[config.mk]
export PLATFORM = ihp-sg13g2
export DESIGN_NAME = universal_shift_reg_flat
export DESIGN_NICKNAME = d
export VERILOG_FILES = /design/src/rtl/shift_pkg.sv /design/src/rtl/universal_shift_reg_if.sv /design/src/rtl/shift_bit_counter.sv /design/src/rtl/universal_shift_reg.sv /design/src/flat_wrapper.sv
export SDC_FILE = /design/constraint.sdc
export NUM_CORES = 1
export LEC_CHECK = 0
export ABC_AREA = 1
export BUFFER_PORTS_ARGS = -buffer_cell sg13g2_buf_4
export CAP_MARGIN = 20
export CORE_AREA = 20 20 83 86
export DETAILED_ROUTE_END_ITERATION = 6
export DIE_AREA = 0 0 103 106
export PLACE_DENSITY = 0.36
export REMOVE_ABC_BUFFERS = 1
export SLEW_MARGIN = 15
export SYNTH_ARGS = -nofsm -noshare
export SYNTH_HDL_FRONTEND = slang
export SYNTH_SLANG_ARGS = --single-unit
[constraint.sdc]
create_clock -name clk -period 0.8 [get_ports clk]
set_input_delay 0.04 -clock clk [delete_from_list [all_inputs] [get_ports clk]]
set_output_delay 0.04 -clock clk [all_outputs]
set_load 0.02 [all_outputs]
[src/rtl/shift_pkg.sv]
// Shared types for the universal shift register: mode encoding and shift direction.
// No logic, so no latency.
// No handshake, so no backpressure.
package shift_pkg;

    typedef enum logic [1:0] {
        SH_HOLD  = 2'b00,
        SH_SHIFT = 2'b01,
        SH_LOAD  = 2'b10,
        SH_ROT   = 2'b11
    } shift_mode_e;

    localparam logic DIR_RIGHT = 1'b0;
    localparam logic DIR_LEFT  = 1'b1;

    // Width of a counter that counts 0..w-1, never narrower than one bit.
    function automatic int cnt_width(input int w);
        return (w < 2) ? 1 : $clog2(w);
    endfunction

endpackage

[src/rtl/universal_shift_reg_if.sv]
// Bundle of the control, data and status signals of the universal shift register.
// Wires only, so no latency.
// No backpressure; the host sees the register's outputs directly.
interface universal_shift_reg_if #(
    parameter int WIDTH = 4
);
    import shift_pkg::*;

    localparam int CW = cnt_width(WIDTH);

    logic              en;
    shift_mode_e       mode;
    logic              dir;
    logic              sin;
    logic [WIDTH-1:0]  pin;
    logic [WIDTH-1:0]  q;
    logic              sout;
    logic [CW-1:0]     bit_cnt;
    logic              frame_done;

    modport master (
        output en, mode, dir, sin, pin,
        input  q, sout, bit_cnt, frame_done
    );

    modport slave (
        input  en, mode, dir, sin, pin,
        output q, sout, bit_cnt, frame_done
    );

endinterface

[src/rtl/shift_bit_counter.sv]
// Counts shifts modulo WIDTH and strobes frame_done on the WIDTH-th shift.
// frame_done is registered: it shows in the cycle after the wrapping edge.
// No backpressure; inc/clr are sampled on every edge.
module shift_bit_counter
    import shift_pkg::*;
#(
    parameter  int WIDTH = 4,
    localparam int CW    = cnt_width(WIDTH)
) (
    input  logic          clk,
    input  logic          rst,
    input  logic          inc,
    input  logic          clr,
    output logic [CW-1:0] bit_cnt,
    output logic          frame_done
);

    localparam logic [CW-1:0] LAST = CW'(WIDTH - 1);

    logic [CW-1:0] bit_cnt_q, bit_cnt_d;
    logic          frame_done_q, frame_done_d;

    // clr wins over inc so a load landing on the last count never strobes.
    always_comb begin
        bit_cnt_d    = bit_cnt_q;
        frame_done_d = 1'b0;
        if (clr) begin
            bit_cnt_d = '0;
        end else if (inc) begin
            if (bit_cnt_q == LAST) begin
                bit_cnt_d    = '0;
                frame_done_d = 1'b1;
            end else begin
                bit_cnt_d = bit_cnt_q + 1'b1;
            end
        end
    end

    always_ff @(posedge clk or negedge rst) begin
        if (!rst) begin
            bit_cnt_q    <= '0;
            frame_done_q <= 1'b0;
        end else begin
            bit_cnt_q    <= bit_cnt_d;
            frame_done_q <= frame_done_d;
        end
    end

    assign bit_cnt    = bit_cnt_q;
    assign frame_done = frame_done_q;

endmodule

[src/rtl/universal_shift_reg.sv]
// Universal shift register: hold, shift, parallel load or rotate, either direction.
// q updates on the clock edge; sout is combinational from q; frame_done lags one cycle.
// No backpressure; en=0 freezes all state.
module universal_shift_reg
    import shift_pkg::*;
#(
    parameter int               WIDTH   = 4,
    parameter logic [WIDTH-1:0] RST_VAL = '0
) (
    input logic                  clk,
    input logic                  rst,
    universal_shift_reg_if.slave bus
);

    logic [WIDTH-1:0] q_q, q_d;
    logic             ser_in;
    logic             shifting;
    logic             loading;
    logic             out_bit;

    // The bit leaving the register is also the serial output, so rotate reuses it.
    assign out_bit = (bus.dir == DIR_LEFT) ? q_q[WIDTH-1] : q_q[0];

    always_comb begin
        shifting = bus.en && ((bus.mode == SH_SHIFT) || (bus.mode == SH_ROT));
        loading  = bus.en && (bus.mode == SH_LOAD);
        ser_in   = (bus.mode == SH_ROT) ? out_bit : bus.sin;
        q_d      = q_q;
        if (loading) begin
            q_d = bus.pin;
        end else if (shifting) begin
            if (bus.dir == DIR_LEFT) begin
                q_d = {q_q[WIDTH-2:0], ser_in};
            end else begin
                q_d = {ser_in, q_q[WIDTH-1:1]};
            end
        end
    end

    always_ff @(posedge clk or negedge rst) begin
        if (!rst) begin
            q_q <= RST_VAL;
        end else begin
            q_q <= q_d;
        end
    end

    assign bus.q    = q_q;
    assign bus.sout = out_bit;

    shift_bit_counter #(
        .WIDTH (WIDTH)
    ) u_cnt (
        .clk        (clk),
        .rst        (rst),
        .inc        (shifting),
        .clr        (loading),
        .bit_cnt    (bus.bit_cnt),
        .frame_done (bus.frame_done)
    );

endmodule

[src/flat_wrapper.sv]
// flat-port wrapper written by rule: the top's interface ports become plain ports
module universal_shift_reg_flat import shift_pkg::*;
#(
    parameter int               WIDTH   = 4,
    parameter logic [WIDTH-1:0] RST_VAL = '0
)
  (clk, rst, bus_en, bus_mode, bus_dir, bus_sin, bus_pin, bus_q, bus_sout, bus_bit_cnt, bus_frame_done);
  universal_shift_reg_if #(.WIDTH(WIDTH)) bus_i ();
  input logic clk;
  input logic rst;
  input wire logic [$bits(bus_i.en)-1:0] bus_en;
  input wire logic [$bits(bus_i.mode)-1:0] bus_mode;
  input wire logic [$bits(bus_i.dir)-1:0] bus_dir;
  input wire logic [$bits(bus_i.sin)-1:0] bus_sin;
  input wire logic [$bits(bus_i.pin)-1:0] bus_pin;
  output wire logic [$bits(bus_i.q)-1:0] bus_q;
  output wire logic [$bits(bus_i.sout)-1:0] bus_sout;
  output wire logic [$bits(bus_i.bit_cnt)-1:0] bus_bit_cnt;
  output wire logic [$bits(bus_i.frame_done)-1:0] bus_frame_done;
  assign bus_i.en = bus_en;
  assign bus_i.mode = bus_mode;
  assign bus_i.dir = bus_dir;
  assign bus_i.sin = bus_sin;
  assign bus_i.pin = bus_pin;
  assign bus_q = bus_i.q;
  assign bus_sout = bus_i.sout;
  assign bus_bit_cnt = bus_i.bit_cnt;
  assign bus_frame_done = bus_i.frame_done;
  universal_shift_reg #(.WIDTH(WIDTH), .RST_VAL(RST_VAL)) u_core (.clk(clk), .rst(rst), .bus(bus_i));
endmodule
[ihp-sg13g2_excerpts/config.mk]
# Some lines of ihp-sg13g2/config.mk
# The design's config.mk overrides what is set with ?=.
export DONT_USE_CELLS += \
sg13g2_lgcp_1 \
sg13g2_sighold \
sg13g2_slgcp_1 \
sg13g2_dfrbp_2
export IO_PLACER_V ?= Metal2
export IO_PLACER_H ?= Metal3
export CORE_MARGIN ?= 17.5
export PLACE_DENSITY ?= 0.65
export MIN_ROUTING_LAYER    ?= Metal2
export MAX_ROUTING_LAYER    ?= Metal5
[ihp-sg13g2_excerpts/tech.lef]
# Some lines of ihp-sg13g2/lef/sg13g2_tech.lef
LAYER Metal2
  TYPE ROUTING ;
  DIRECTION VERTICAL ;
  PITCH 0.48 ;
  WIDTH 0.20 ;
END Metal2
LAYER Metal3
  TYPE ROUTING ;
  DIRECTION HORIZONTAL ;
  PITCH 0.42 ;
  WIDTH 0.20 ;
END Metal3
LAYER Metal4
  TYPE ROUTING ;
  DIRECTION VERTICAL ;
  PITCH 0.48 ;
  WIDTH 0.20 ;
END Metal4
LAYER Metal5
  TYPE ROUTING ;
  DIRECTION HORIZONTAL ;
  PITCH 0.42 ;
  WIDTH 0.20 ;
END Metal5
# Some lines of ihp-sg13g2/lef/sg13g2_stdcell.lef
SITE CoreSite
  CLASS CORE ;
  SIZE 0.48 BY 3.78 ;
END CoreSite
[ihp-sg13g2_excerpts/setRC.tcl]
# Some lines of ihp-sg13g2/setRC.tcl
# Resistance in kohm and capacitance in pF, per um of wire. Final timing uses extracted values instead.
set_layer_rc -layer Metal2 -resistance 2.53519E-03 -capacitance 1.69121E-04
set_layer_rc -layer Metal3 -resistance 1.54329E-03 -capacitance 1.82832E-04
set_layer_rc -layer Metal4 -resistance 6.31424E-04 -capacitance 1.66454E-04
set_layer_rc -layer Metal5 -resistance 6.84051E-04 -capacitance 8.57431E-05
set_wire_rc -signal -resistance 2.07259E-03 -capacitance 1.73072E-04
set_wire_rc -clock -resistance 2.48603E-03 -capacitance 1.44812E-04
[ihp-sg13g2_excerpts/cells.lib]
/* An excerpt, not the whole library; the values are those that the flow read. Cells: for some kinds
   of gate, the type with the most total area after synthesis of run 1. Some cells of the worst
   setup path after layout of run 1 are included. Delay tables are given for some arcs of that path,
   cut to the rows and columns near its slews and loads. Everything else is left out. */
/* ihp-sg13g2/lib/sg13g2_stdcell_typ_1p20V_25C.lib */
library (sg13g2_stdcell_typ_1p20V_25C) {
  delay_model : table_lookup;
  capacitive_load_unit (1,pf);
  leakage_power_unit : "1pW";
  time_unit : "1ns";
  voltage_unit : "1V";
  nom_temperature : 25;
  nom_voltage : 1.2;
  operating_conditions (sg13g2_stdcell_typ_1p20V_25C) {
    process : 1;
    temperature : 25;
    voltage : 1.2;
  }
  lu_table_template (TIMING_DELAY_7x7ds1) {
    variable_1 : input_net_transition;
    variable_2 : total_output_net_capacitance;
  }
  cell (sg13g2_a21oi_1) {
    area : 9.072;
    cell_leakage_power : 114.477;
    pin (Y) {
      direction : "output";
      function : "!((A1*A2)+B1)";
    }
    pin (A1) {
      direction : "input";
      capacitance : 0.00301392;
    }
    pin (A2) {
      direction : "input";
      capacitance : 0.00304949;
    }
    pin (B1) {
      direction : "input";
      capacitance : 0.00287829;
    }
  }
  cell (sg13g2_dfrbpq_1) {
    area : 48.9888;
    cell_leakage_power : 510.516;
    pin (Q) {
      direction : "output";
      function : "IQ";
      timing () {
        related_pin : "CLK";
        timing_sense : non_unate;
        timing_type : rising_edge;
        cell_rise (TIMING_DELAY_7x7ds1) {
          index_1 ("0.0186, 0.0966");
          index_2 ("0.001, 0.0234");
          values ( \
            "0.156312, 0.221556", \
            "0.193883, 0.259702" \
          );
        }
      }
    }
    pin (CLK) {
      direction : "input";
      capacitance : 0.00276968;
    }
    pin (D) {
      direction : "input";
      capacitance : 0.00141962;
    }
    pin (RESET_B) {
      direction : "input";
      capacitance : 0.00508666;
    }
    ff (IQ,IQN) {
      clear : "RESET_B'";
      clocked_on : "CLK";
      next_state : "D";
    }
  }
  cell (sg13g2_inv_1) {
    area : 5.4432;
    cell_leakage_power : 63.0032;
    pin (Y) {
      direction : "output";
      function : "!(A)";
    }
    pin (A) {
      direction : "input";
      capacitance : 0.00286745;
    }
  }
  cell (sg13g2_nand2_1) {
    area : 7.2576;
    cell_leakage_power : 81.2456;
    pin (Y) {
      direction : "output";
      function : "!(A*B)";
      timing () {
        related_pin : "A";
        timing_sense : negative_unate;
        timing_type : combinational;
        cell_fall (TIMING_DELAY_7x7ds1) {
          index_1 ("0.0186, 0.0966, 0.174");
          index_2 ("0.001, 0.0234");
          values ( \
            "0.0301493, 0.124142", \
            "0.0529312, 0.165599", \
            "0.0657727, 0.201198" \
          );
        }
      }
      timing () {
        related_pin : "B";
        timing_sense : negative_unate;
        timing_type : combinational;
        cell_fall (TIMING_DELAY_7x7ds1) {
          index_1 ("0.0186, 0.0966");
          index_2 ("0.001, 0.0234");
          values ( \
            "0.0350609, 0.128175", \
            "0.0596944, 0.16506" \
          );
        }
      }
    }
    pin (A) {
      direction : "input";
      capacitance : 0.00288593;
    }
    pin (B) {
      direction : "input";
      capacitance : 0.00297812;
    }
  }
  cell (sg13g2_nand3_1) {
    area : 9.072;
    pin (Y) {
      direction : "output";
      function : "!(A*B*C)";
      timing () {
        related_pin : "B";
        timing_sense : negative_unate;
        timing_type : combinational;
        cell_rise (TIMING_DELAY_7x7ds1) {
          index_1 ("0.0186, 0.0966, 0.174");
          index_2 ("0.001, 0.0234");
          values ( \
            "0.0295372, 0.0930953", \
            "0.057047, 0.136423", \
            "0.0721303, 0.171405" \
          );
        }
      }
    }
    pin (A) {
      direction : "input";
      capacitance : 0.00287977;
    }
    pin (B) {
      direction : "input";
      capacitance : 0.00300949;
    }
    pin (C) {
      direction : "input";
      capacitance : 0.00297917;
    }
  }
  cell (sg13g2_o21ai_1) {
    area : 9.072;
    cell_leakage_power : 126.64;
    pin (Y) {
      direction : "output";
      function : "!((A1+A2)*B1)";
    }
    pin (A1) {
      direction : "input";
      capacitance : 0.00337155;
    }
    pin (A2) {
      direction : "input";
      capacitance : 0.0033406;
    }
    pin (B1) {
      direction : "input";
      capacitance : 0.00320963;
    }
  }
}
Word level (Yosys, flattened, before mapping)
Cells that the tools add are included.
{ "classes": {"addsub": 1, "eq_ne": 4, "n_mux": 11, "reduce_logical": 4} }
{ "op_table": {"columns": ["op", "n"], "rows": [
  ["two-way mux 4 bit", 3],
  ["== test 2 bit (second input constant)", 3],
  ["two-way mux 2 bit", 3],
  ["two-way mux 1 bit", 5],
  ["adder 2 x 1 -> 2 bit (second input constant)", 1],
  ["== test 2 x 1 -> 1 bit (second input constant)", 1],
  ["logical AND 1 bit", 2],
  ["nonzero test 2 bit", 1],
  ["logical OR 1 bit", 1]
]} }
{ "word_totals": {"register_bits": 7, "inputBits": 11, "output_inout_bits": 8, "elab_cells": 23} }

Depth between registers and ports, before layout
Gate-level depths: netlist of run 1.
{ "depth": {"depth_word": 5, "mapped_depth": 7, "mapped_depth_nobuf": 7} }

By module
Synthesis of run 1 repeated with hierarchy kept, for this count alone.
{ "unflattened": {"hier_cells": 58, "hier_area_um2": 752.9} }
{ "modules_own_cells": {"columns": ["mod", "n_inst", "cells_each", "area_per_inst_um2", "seq_area_each_um2"], "rows": [
  ["universal_shift_reg", 1, 45, 520.7, 196.0],
  ["shift_bit_counter", 1, 13, 232.2, 147.0]
]} }

Worst setup path after synthesis of run 1
No wires, ideal clock.
{ "synth_path": {"path_kind": "register -> register", "startpoint": "reg u_core.q_q[3] (netlist: u_core.bus.q[3])", "endpoint": "reg u_core.q_q[0] (netlist: u_core.bus.q[0])", "setup_ps": 119, "arrival_ps": 553, "required_ps": 681, "slack_ps": 128, "path_stages_with_launch": 7, "n_path_buf": 0, "period_less_slack_ps": 672, "path_cell_list": "dfrbpq_1 -> nand2_1 -> nand3_1 -> nand3_1 -> nand2_1 -> nand2_1 -> nand2_1"} }
{ "synth_via": {"elab_chain_cells": 5} }
{ "synth_rtl": {"columns": ["item", "line", "rtl"], "rows": [
  ["start: declaration", "universal_shift_reg.sv:15", "logic [WIDTH-1:0] q_q, q_d;"],
  ["start signal: assignment", "universal_shift_reg.sv:44", "q_q <= q_d;"],
  ["two-way mux 1 bit", "universal_shift_reg.sv:22", "assign out_bit = (bus.dir == DIR_LEFT) ? q_q[WIDTH-1] : q_q[0];"],
  ["two-way mux 1 bit", "universal_shift_reg.sv:27", "ser_in = (bus.mode == SH_ROT) ? out_bit : bus.sin;"],
  ["two-way mux 4 bit", "universal_shift_reg.sv:32", "if (bus.dir == DIR_LEFT) begin"],
  ["two-way mux 4 bit", "universal_shift_reg.sv:31", "end else if (shifting) begin"],
  ["two-way mux 4 bit", "universal_shift_reg.sv:29", "if (loading) begin"]
]} }
Every way passes these cells. The select of a mux whose other input is x is not followed.
A chain may end at the register's enable or synchronous reset.

Final worst setup path of run 1
{ "layout_path": {"startpoint": "reg u_core.q_q[0] (netlist: u_core.bus.q[0])", "endpoint": "reg u_core.q_q[3] (netlist: u_core.bus.q[3])"} }
Same word-level chain as after synthesis.

The excerpt's cells in the synthesized netlist of run 1
{ "synth_cells_by_type": {"columns": ["lib_cell", "n", "area_um2"], "rows": [
  ["dfrbpq_1", 7, 342.9],
  ["nand2_1", 17, 123.4],
  ["a21oi_1", 6, 54.4],
  ["o21ai_1", 5, 45.4],
  ["inv_1", 8, 43.5],
  ["nand3_1", 3, 27.2],
  ["types not in the excerpt (7)", 9, 88.8],
  ["all cells", 55, 725.7]
]} }

Worst setup path after layout of run 1, arc by arc
Loads are pin plus wire capacitance. Wire resistance can move a delay away from a plain table lookup.
{ "layout_path_start": {"path_kind": "register -> register", "launch_clk_at_ns": 0.1521} }
{ "layout_arcs": {"columns": ["lib_cell", "pins", "edge_in_out", "wire_delay_in_ns", "input_slew_ns", "fanout", "load_pF", "arc_delay_ns"], "rows": [
  ["dfrbpq_1", "CLK to Q", "rise to rise", 0.0000, 0.0533, 4, 0.0182, 0.2232],
  ["nand2_1", "B to Y", "rise to fall", 0.0001, 0.0814, 2, 0.0066, 0.0806],
  ["nand3_1", "B to Y", "fall to rise", 0.0000, 0.0535, 2, 0.0076, 0.0628],
  ["nand3_1", "A to Y", "rise to fall", 0.0001, 0.0550, 1, 0.0038, 0.0733],
  ["nand2_1", "A to Y", "fall to rise", 0.0000, 0.0603, 1, 0.0046, 0.0462],
  ["nand2_1", "A to Y", "rise to fall", 0.0000, 0.0370, 1, 0.0062, 0.0582],
  ["nand2_1", "A to Y", "fall to rise", 0.0001, 0.0514, 1, 0.0018, 0.0343]
]} }
{ "layout_capture": {"arrival_ns": 0.7311, "required_ns": 0.8418, "slack_ns": 0.1107} }

==> results of run 1 <==
-- registers in the layout, summed over array words and instances (netlist names) --
signal and flops:
u_core.u_cnt.bit_cnt 2, u_core.u_cnt.frame_done 1, u_core.bus.q 4
-- layout make-up --
class	count	area share [%]
repair buffers	19	26.1
inverters	8	4.24
multi-input cells	40	33.0
clock buffers	3	2.65
clock inverters	1	0.530
flip-flops and latches	7	33.4
-- layer usage --
layer / up-vias / global-route usage (%) / wire length, um / share of wire (%)
Metal3: 2 / 4.11 / 819 / 46
Metal2: 176 / 6.39 / 957 / 54
Metal1: 230 / - / - / -
Metal4: 2 / 0 / 5 / 0.28
Metal5: - / 0 / 1 / 0.056
-- synth_stat cells, drive strengths merged --
library cell,n,area share (%)
a21oi,6,7.5
nor3,1,1.3
nand2,18,19
nand2b,1,1.3
and3,1,1.8
o21ai,5,6.3
inv,8,6.0
nand3,3,3.8
a22oi,2,3.0
dfrbpq,7,47
nor2,3,3.5
-- cells by family after synthesis --
family / after synthesis / share of synthesized area (%)
simple gates: 27 / 30.0
compound gates: 13 / 16.7
buf+inv: 8 / 6.00
flops: 7 / 47.3
-- worst register-to-register path: cells and delay by family, from the launching register on --
family	cells	stage delay (ns)
flops	1	0.22
simple gates	6	0.35
-- power by group through the flow --
| stage | Sequential (mW) | Combinational (mW) | Clock [mW] |
|---|---|---|---|
| after floorplan | 0.588 | 0.0771 | 0 |
| after global placement | 0.568 | 0.235 | 0 |
| after detailed placement | 0.569 | 0.231 | 0 |
| after CTS | 0.563 | 0.232 | 0.169 |
| after global routing | 0.568 | 0.250 | 0.188 |
| final | 0.561 | 0.226 | 0.161 |
-- worst max-delay path by stage --
stage / from / to / slack (ns) / cells past startpoint
after floorplan: u_core.bus.q[3]$_DFFE_PN0P_ / u_core.bus.q[0]$_DFFE_PN0P_ / 0.13 / 6
after global placement: u_core.bus.q[3]$_DFFE_PN0P_ / u_core.bus.q[3]$_DFFE_PN0P_ / 0.09 / 6
after detailed placement: u_core.bus.q[3]$_DFFE_PN0P_ / u_core.bus.q[3]$_DFFE_PN0P_ / 0.11 / 6
after CTS: u_core.bus.q[3]$_DFFE_PN0P_ / u_core.bus.q[3]$_DFFE_PN0P_ / 0.09 / 6
after global routing: u_core.bus.q[3]$_DFFE_PN0P_ / u_core.bus.q[0]$_DFFE_PN0P_ / 0.03 / 6
final: u_core.bus.q[0]$_DFFE_PN0P_ / u_core.bus.q[3]$_DFFE_PN0P_ / 0.11 / 6
-- metrics by stage --
stage	hold WS [ns]	cell area [um^2]
global placement	0.264	994
CTS	0.0890	1030
detailed placement	0.258	994
global route	0.0808	1030
finish	0.0926	1030
floorplan	0.137	726
==> impl_results.md, run 1 <==
- Final setup fails: 0
- CP peak stage delay: 0.22 ns
- Net Switching: 0.226 mW
- Leak pwr: 175 nW
- Final Worst Setup Slack: 0.111 ns
- Clk sinks: 7
- Max cap viols: 0
- Worst-skew pair later-pin latency: 0.15 ns
- Sequential power share: 59.2%
- Crit Path Max Fanout: 4
- Setup TNS: 0 ns
- Post-CTS Resized: 0
- Hold path depth: 3
- Critical Setup Path Class: register to register
- CTS Buf Count: 3
- Crit-path cells: nand2_1 -> nand3_1 -> nand3_1 -> nand2_1 -> nand2_1 -> nand2_1
- Tcrit/Tclk final: 86.2%
- Cell repeated most along the worst path: nand2_1
- First-pass GRT wire length: 2.97 mm
- Mapped Cells: 55
- Hold Crit Endpoint: u_core.bus.q[1]$_DFFE_PN0P_
- Root Buffer Master: buf_2
- Sequential element share of the synthesized area: 47.3%
- Clock network power share: 17.0%
- DP HPWL: 1.49 mm
- CTS clk-pin slew, worst paths: 0.05 ns
- Worst slew margin: 94.2%
- Detailed-route via count: 410
- Commonest non-fill, non-tap cell in the layout: buf_4
- Combinational fraction of design power: 23.9%
- Internal: 0.722 mW
- Initial core utilization: 19.2%
- Post-CTS setup buffer count: 0
- Layout Cells excl Fill: 78
- Yosys warns: 1
- Remaining antenna violation count after routing: 0
- Clock Skew: 0.00921 ns
- Area grow syn2layout: 41.5%
- Antenna cells: 0
- Count of cell types in the netlist: 13
- Synthesized cell area: 726 um^2
- I/O pins: 19
- Crit. End Element: register
- Crit path max-delay family: simple AND/OR/NAND/NOR gates
- Most frequent cells in the layout: buf_4, nand2_1, inv_1, dfrbpq_1, a21oi_1
- Fmax: 1.45 GHz
- Total chip power: 0.947 mW
- Die area: 10900 um^2
- Fin. Hold Viols: 0
- CTS tree: built
- Min-Delay Startpoint: bus_pin[1]
- Switch share: 23.8%
- H-tree Lvls: 1
- Drt total wl: 1.78 mm
- Multi-input gate area: 339 um^2
- Core area: 3770 um^2
- Setup WS pre-CTS: 0.110 ns
- Critical path buffers and inverters: 0
- GPL Wtd Cong: 0.496
- Worst R2R End: u_core.bus.q[3]$_DFFE_PN0P_
- Max-fanout violation count: 0
- Tap Count: 0
- CTS Hold Bufs: 0
- Syn Area/Cell: 13.2 um^2
- Worst Hold Class: input pin to register
- R2R Setup Slk: 0.11 ns
- Worst R2R Path Depth: 6
- Placed Cells: 74
- Final-report max-slew violation count: 0
- DRC viols: 0
- Nets: 90
- Standard-cell rows: 16
- IO Port Bufs: 18
- Peak supply drop: 3780 uV
- Grt ovf: 0
- Layout cell share with drive strength beyond 1: 29.5%
- Fillers: 272
- Drt pass-1 iters: 4
- Critical path arrival: 0.73 ns
- Vias in the first global route: 452
- Power Dens Cells: 923 nW/um^2
- Clk buf depth: 2
- Initial DRC count: 29
- Total GRT Usage: 2.54%
- Worst Path Required: 0.84 ns
- Worst-margin pin slew: 0.145 ns
- Initial antenna violation count: 0
- Drt wl/cell: 22.9 um
- Die Y: 106 um
- Outcome: finished clean
- Die Wd: 103 um
- R2r startpoint: u_core.bus.q[0]$_DFFE_PN0P_
- Final critical-path required period: 0.689 ns
- Seq cells post-synth: 7
- RSZ-0062 raised after global routing: no
- Critical path startpoint category: register
- Slowest-stage cell, CP: dfrbpq_1
- Vias per inst: 5.26
- Storage element area: 343 um^2
- Fin util: 27.2%
- Pin count of the biggest net entering global routing: 9
No activity file was read; power rests on OpenSTA's default activity.
==> inputs of run 2 (changes only) <==
--- a/config.mk
+++ b/config.mk
@@ -5,13 +5,12 @@
 export SDC_FILE = /design/constraint.sdc
 export NUM_CORES = 1
 export LEC_CHECK = 0
-export ABC_AREA = 1
 export BUFFER_PORTS_ARGS = -buffer_cell sg13g2_buf_4
 export CAP_MARGIN = 20
 export CORE_AREA = 20 20 83 86
 export DETAILED_ROUTE_END_ITERATION = 6
 export DIE_AREA = 0 0 103 106
-export PLACE_DENSITY = 0.36
+export PLACE_DENSITY = 0.38
 export REMOVE_ABC_BUFFERS = 1
 export SLEW_MARGIN = 15
 export SYNTH_ARGS = -nofsm -noshare
==> impl_results.md, run 2 <==
- R2R Setup Slk: 0.10 ns
- Crit-path cells: nand2_1 -> o21ai_1 -> buf_4
- Grt ovf: 0
- Setup TNS: 0 ns
- CTS tree: built
- Max cap viols: 0
- Layout Cells excl Fill: 73
- Metal3 wire len: 1.00 mm
- Slowest-stage cell, CP: dfrbpq_1
- Critical Setup Path Class: register to primary output
- First-pass GRT wire length: 3.27 mm
- CTS clk-pin slew, worst paths: 0.05 ns
- Placed Cells: 69
- Critical path buffers and inverters: 1
- Crit. End Element: primary output
- Metal4 Wirelength: 17 um
- GPL Wtd Cong: 0.498
- Yosys warns: 1
- Worst setup path end: bus_sout
- I/O pins: 19
- Nets: 85
- Peak supply drop: 8420 uV
- Leading area contributor after synthesis: dfrbpq_1
- Crit Path Max Fanout: 7
- R2r startpoint: u_core.bus.q[3]$_DFFE_PN0P_
- Core area: 3770 um^2
- IO Port Bufs: 18
- Area grow syn2layout: 33.0%
- Remaining antenna violation count after routing: 0
- Layout cell share with drive strength beyond 1: 32.9%
- Clk buf depth: 2
- Worst Hold Class: input pin to register
- Drt pass-1 iters: 4
- Final-report max-slew violation count: 0
- Tap Count: 0
- Die area: 10900 um^2
- Most frequent cells in the layout: buf_4, nand2_1, o21ai_1, dfrbpq_1, inv_1
- Worst-margin pin slew: 0.223 ns
- Syn Area/Cell: 15.7 um^2
- Seq cells post-synth: 7
- Ranking of synthesized cells by area: dfrbpq_1, o21ai_1, nand2_1, buf_8, a221oi_1
- DP HPWL: 1.57 mm
- Post-CTS setup buffer count: 0
- H-tree Lvls: 1
- Fmax: 1.41 GHz
- Fin. Hold Viols: 0
- Clk sinks: 7
- Detailed-route via count: 420
- Outcome: finished clean
- CP peak stage delay: 0.26 ns
- Leak pwr: 174 nW
- CTS Buf Count: 3
- Synth Flop Type: dfrbpq_1
- Worst R2R Path Depth: 3
- Drt total wl: 1.97 mm
- Crit path max-delay family: flip-flops
- Ranking of synthesized cells by instance count: nand2_1, o21ai_1, dfrbpq_1, a22oi_1, inv_1
- Drt wl/cell: 27.0 um
- Metal2 WL: 951 um
- Die Y: 106 um
- Initial DRC count: 31
- Pin count of the biggest net entering global routing: 8
- Mapped Cells: 51
- Final critical-path required period: 0.712 ns
- Critical path startpoint category: register
- Sequential element share of the synthesized area: 43.0%
- Worst-skew pair later-pin latency: 0.15 ns
- Vias in the first global route: 472
- Commonest non-fill, non-tap cell in the layout: buf_4
- Max-fanout violation count: 0
- Worst Path Required: 0.76 ns
- Worst hold slack: 0.0582 ns
- Worst R2R End: u_core.bus.q[0]$_DFFE_PN0P_
- Standard-cell rows: 16
- Die Wd: 103 um
- Worst Setup SP: u_core.bus.q[3]$_DFFE_PN0P_
- Top cell type's share of synthesized area: 43.0%
- Vias per inst: 5.75
- Power Dens Cells: 992 nW/um^2
- DRC viols: 0
- Max reg flops: 4
- RSZ-0062 raised after global routing: no
- Synthesized cell area: 798 um^2
- Fillers: 269
- Stages on the worst setup path: 3
- Root Buffer Master: buf_2
- Initial core utilization: 21.2%
- Worst slew margin: 91.1%
- Final setup fails: 0
- Clock Skew: 0.00214 ns
- Critical path arrival: 0.67 ns
- Hold path depth: 2
- Total GRT Usage: 2.89%
- Antenna cells: 0
- Tcrit/Tclk final: 89.0%
- Count of cell types in the netlist: 16
- Initial antenna violation count: 0
[run 2: cell families after synthesis]
group                  after synthesis  synth area share (%)
buffers and inverters                6                  8.64
AO/OA/AOI/OAI                       16                  21.1
multiplexers                         3                  7.05
AND/OR/NAND/NOR                     19                  20.2
flip-flops                           7                  43.0
[run 2: cell type report]
cell class                 count  area [um^2]  area share, %
clock buffer                   3         27.2           2.56
multi-input combinational     38          386           36.4
sequential                     7          345           32.5
clock inverter                 1         5.44          0.513
timing repair buffer          20          276           26.0
inverter                       4         21.8           2.05
[run 2: metrics by stage]
stage / instance area, um^2 / utilization [%] / total power [mW] / setup slack (ns)
2_1_floorplan: 751 / - / 0.734 / 0.119
3_3_place_gp: 1030 / 27.2 / 0.905 / 0.0725
3_5_place_dp: 1030 / 27.2 / 0.897 / 0.0873
4_1_cts: 1060 / 28.1 / 1.07 / 0.0283
5_1_grt: 1060 / 28.1 / 1.12 / 0.00402
6_report: 1060 / 28.1 / 1.05 / 0.0883
[run 2: how the worst min path moves through the flow]
stage | slack, ns | to | startpoint
after detailed placement | 0.22 | u_core.u_cnt.frame_done$_DFF_PN0_ | bus_en
after floorplan | 0.13 | u_core.u_cnt.frame_done$_DFF_PN0_ | bus_en
after global placement | 0.22 | u_core.u_cnt.frame_done$_DFF_PN0_ | bus_en
final | 0.06 | u_core.u_cnt.frame_done$_DFF_PN0_ | bus_en
after CTS | 0.05 | u_core.u_cnt.frame_done$_DFF_PN0_ | bus_en
after global routing | 0.05 | u_core.u_cnt.frame_done$_DFF_PN0_ | bus_mode[0]
[run 2: where the power goes]
group	switching [mW]	internal (mW)
logic	0.134	0.152
registers	0.0493	0.555
clock network	0.0850	0.0778
[run 2: timing repair]
action | in CTS | in global routing
hold buffers | 0 | 0
resized for setup | 0 | 1
endpoints found under the setup margin | 0 | 1
[run 2: per-layer routing]
layer	up-vias	track usage, %	share of wire, %
Metal5	-	0	0
Metal4	0	0	0.86
Metal3	4	4.67	51
Metal2	188	7.26	48
Metal1	228	-	-
==> inputs of run 3 (changes only) <==
--- a/config.mk
+++ b/config.mk
@@ -7,9 +7,9 @@
 export LEC_CHECK = 0
 export BUFFER_PORTS_ARGS = -buffer_cell sg13g2_buf_4
 export CAP_MARGIN = 20
-export CORE_AREA = 20 20 83 86
+export CORE_AREA = 24 24 87 90
 export DETAILED_ROUTE_END_ITERATION = 6
-export DIE_AREA = 0 0 103 106
+export DIE_AREA = 0 0 111 114
 export PLACE_DENSITY = 0.38
 export REMOVE_ABC_BUFFERS = 1
 export SLEW_MARGIN = 15
==> impl_results.md, run 3 (same netlist as run 2, synthesis figures left out) <==
- Outcome: finished clean
- Worst R2R Path Depth: 3
- Post-CTS setup buffer count: 0
- Placed Cells: 69
- Cell area after layout: 1060 um^2
- GPL Wtd Cong: 0.507
- Critical path startpoint category: register
- Grt ovf: 0
- Worst-skew pair later-pin latency: 0.16 ns
- Max-fanout violation count: 0
- Die Y: 114 um
- H-tree Lvls: 1
- Max reg flops: 4
- Layout Cells excl Fill: 73
- Initial antenna violation count: 0
- Initial DRC count: 38
- Metal2 WL: 893 um
- CP peak stage delay: 0.26 ns
- Most frequent cells in the layout: buf_4, nand2_1, o21ai_1, dfrbpq_1
- Antenna cells: 0
- Highest routed layer: Metal4
- Critical path buffers and inverters: 1
- Tap Count: 0
- Core area: 3800 um^2
- Vias per inst: 6.04
- Crit path max-delay family: flip-flops
- Post-CTS Resized: 0
- Detailed-route via count: 441
- Commonest non-fill, non-tap cell in the layout: buf_4
- Drt wl/cell: 27.0 um
- Worst Path Required: 0.76 ns
- Pin count of the biggest net entering global routing: 8
- Fin. Hold Viols: 0
- Worst setup path end: bus_sout
- Worst R2R End: u_core.bus.q[0]$_DFFE_PN0P_
- Setup TNS: 0 ns
- Slowest-stage cell, CP: dfrbpq_1
- Area grow syn2layout: 33.0%
- Worst Setup SP: u_core.bus.q[3]$_DFFE_PN0P_
- Drt total wl: 1.97 mm
- Fmax: 1.41 GHz
- CTS Buf Count: 3
- Remaining antenna violation count after routing: 0
- Standard-cell rows: 16
- Die Wd: 111 um
- Tcrit/Tclk final: 88.9%
- CTS Hold Bufs: 0
- Clk sinks: 7
- Layout cell share with drive strength beyond 1: 32.9%
- R2r startpoint: u_core.bus.q[3]$_DFFE_PN0P_
- DRC viols: 0
- Clk buf depth: 2
- Clock Skew: 0.00822 ns
- Vias in the first global route: 450
- RSZ-0062 raised after global routing: no
- Final-report max-slew violation count: 0
- Max cap viols: 0
- Worst Hold Class: input pin to register
- DP HPWL: 1.63 mm
- Hold path depth: 2
- Min-Delay Startpoint: bus_en
- Final setup fails: 0
- Worst-margin pin slew: 0.227 ns
- Worst slew margin: 90.9%
- Crit. End Element: primary output
- R2R Setup Slk: 0.10 ns
- Die area: 12700 um^2
- I/O pins: 19
- Final critical-path required period: 0.711 ns
- Stages on the worst setup path: 3
- Critical path arrival: 0.67 ns
- Root Buffer Master: buf_2
- Critical Setup Path Class: register to primary output
- Metal4 Wirelength: 18 um
- IO Port Bufs: 18
- Drt pass-1 iters: 4
- Peak supply drop: 11400 uV
- Crit Path Max Fanout: 7
- CTS tree: built
- Initial core utilization: 21.0%
- Power Dens Cells: 991 nW/um^2
- Fillers: 268
- Worst hold slack: 0.0660 ns
- Nets: 85
- Total GRT Usage: 2.47%
- Metal3 wire len: 1.06 mm
- Crit-path cells: nand2_1 -> o21ai_1 -> buf_4
- First-pass GRT wire length: 3.20 mm
- Leak pwr: 177 nW
- Post-placement cell area: 1030 um^2
- CTS clk-pin slew, worst paths: 0.05 ns
==> run 3: changes by cell type in the layout (fill, tap and decap cells not counted) <==
cell | previous run | this run
dfrbpq_1 | 6 | 7
dfrbpq_2 | 1 | 0
inv_1 | 5 | 4
inv_2 | 0 | 1
==> run 3: layer usage <==
layer	vias up	track usage (%)
Metal5	-	0
Metal2	209	5.40
Metal1	228	-
Metal4	0	0
Metal3	4	4.55
==> run 3: layout make-up <==
cell class,instances,area (um^2),area share (%)
Inverter,4,23.6,2.22
Sequential cell,7,343,32.3
Multi-Input combinational cell,38,386,36.4
Clock buffer,3,27.2,2.56
Timing Repair Buffer,20,276,26.0
Clock inverter,1,5.44,0.513
==> run 3: stage by stage <==
step / setup slack, ns / utilization, % / power (mW)
floorplan: 0.119 / - / 0.734
global placement: 0.106 / 27.0 / 0.904
detailed placement: 0.117 / 27.0 / 0.897
CTS: 0.0486 / 27.9 / 1.06
global route: 0.0184 / 27.9 / 1.12
finish: 0.0891 / 27.9 / 1.05
==> run 3: worst min path at each step <==
stage | endpoint
CTS | u_core.u_cnt.frame_done$_DFF_PN0_
finish | u_core.u_cnt.frame_done$_DFF_PN0_
detailed placement | u_core.u_cnt.frame_done$_DFF_PN0_
floorplan | u_core.u_cnt.frame_done$_DFF_PN0_
global route | u_core.u_cnt.frame_done$_DFF_PN0_
global placement | u_core.u_cnt.frame_done$_DFF_PN0_
==> run 3: power breakdown <==
part           total (mW)  internal [mW]  switching, mW
clock               0.168         0.0780         0.0894
combinational       0.285          0.152          0.133
sequential          0.599          0.552         0.0474
total                1.05          0.782          0.270
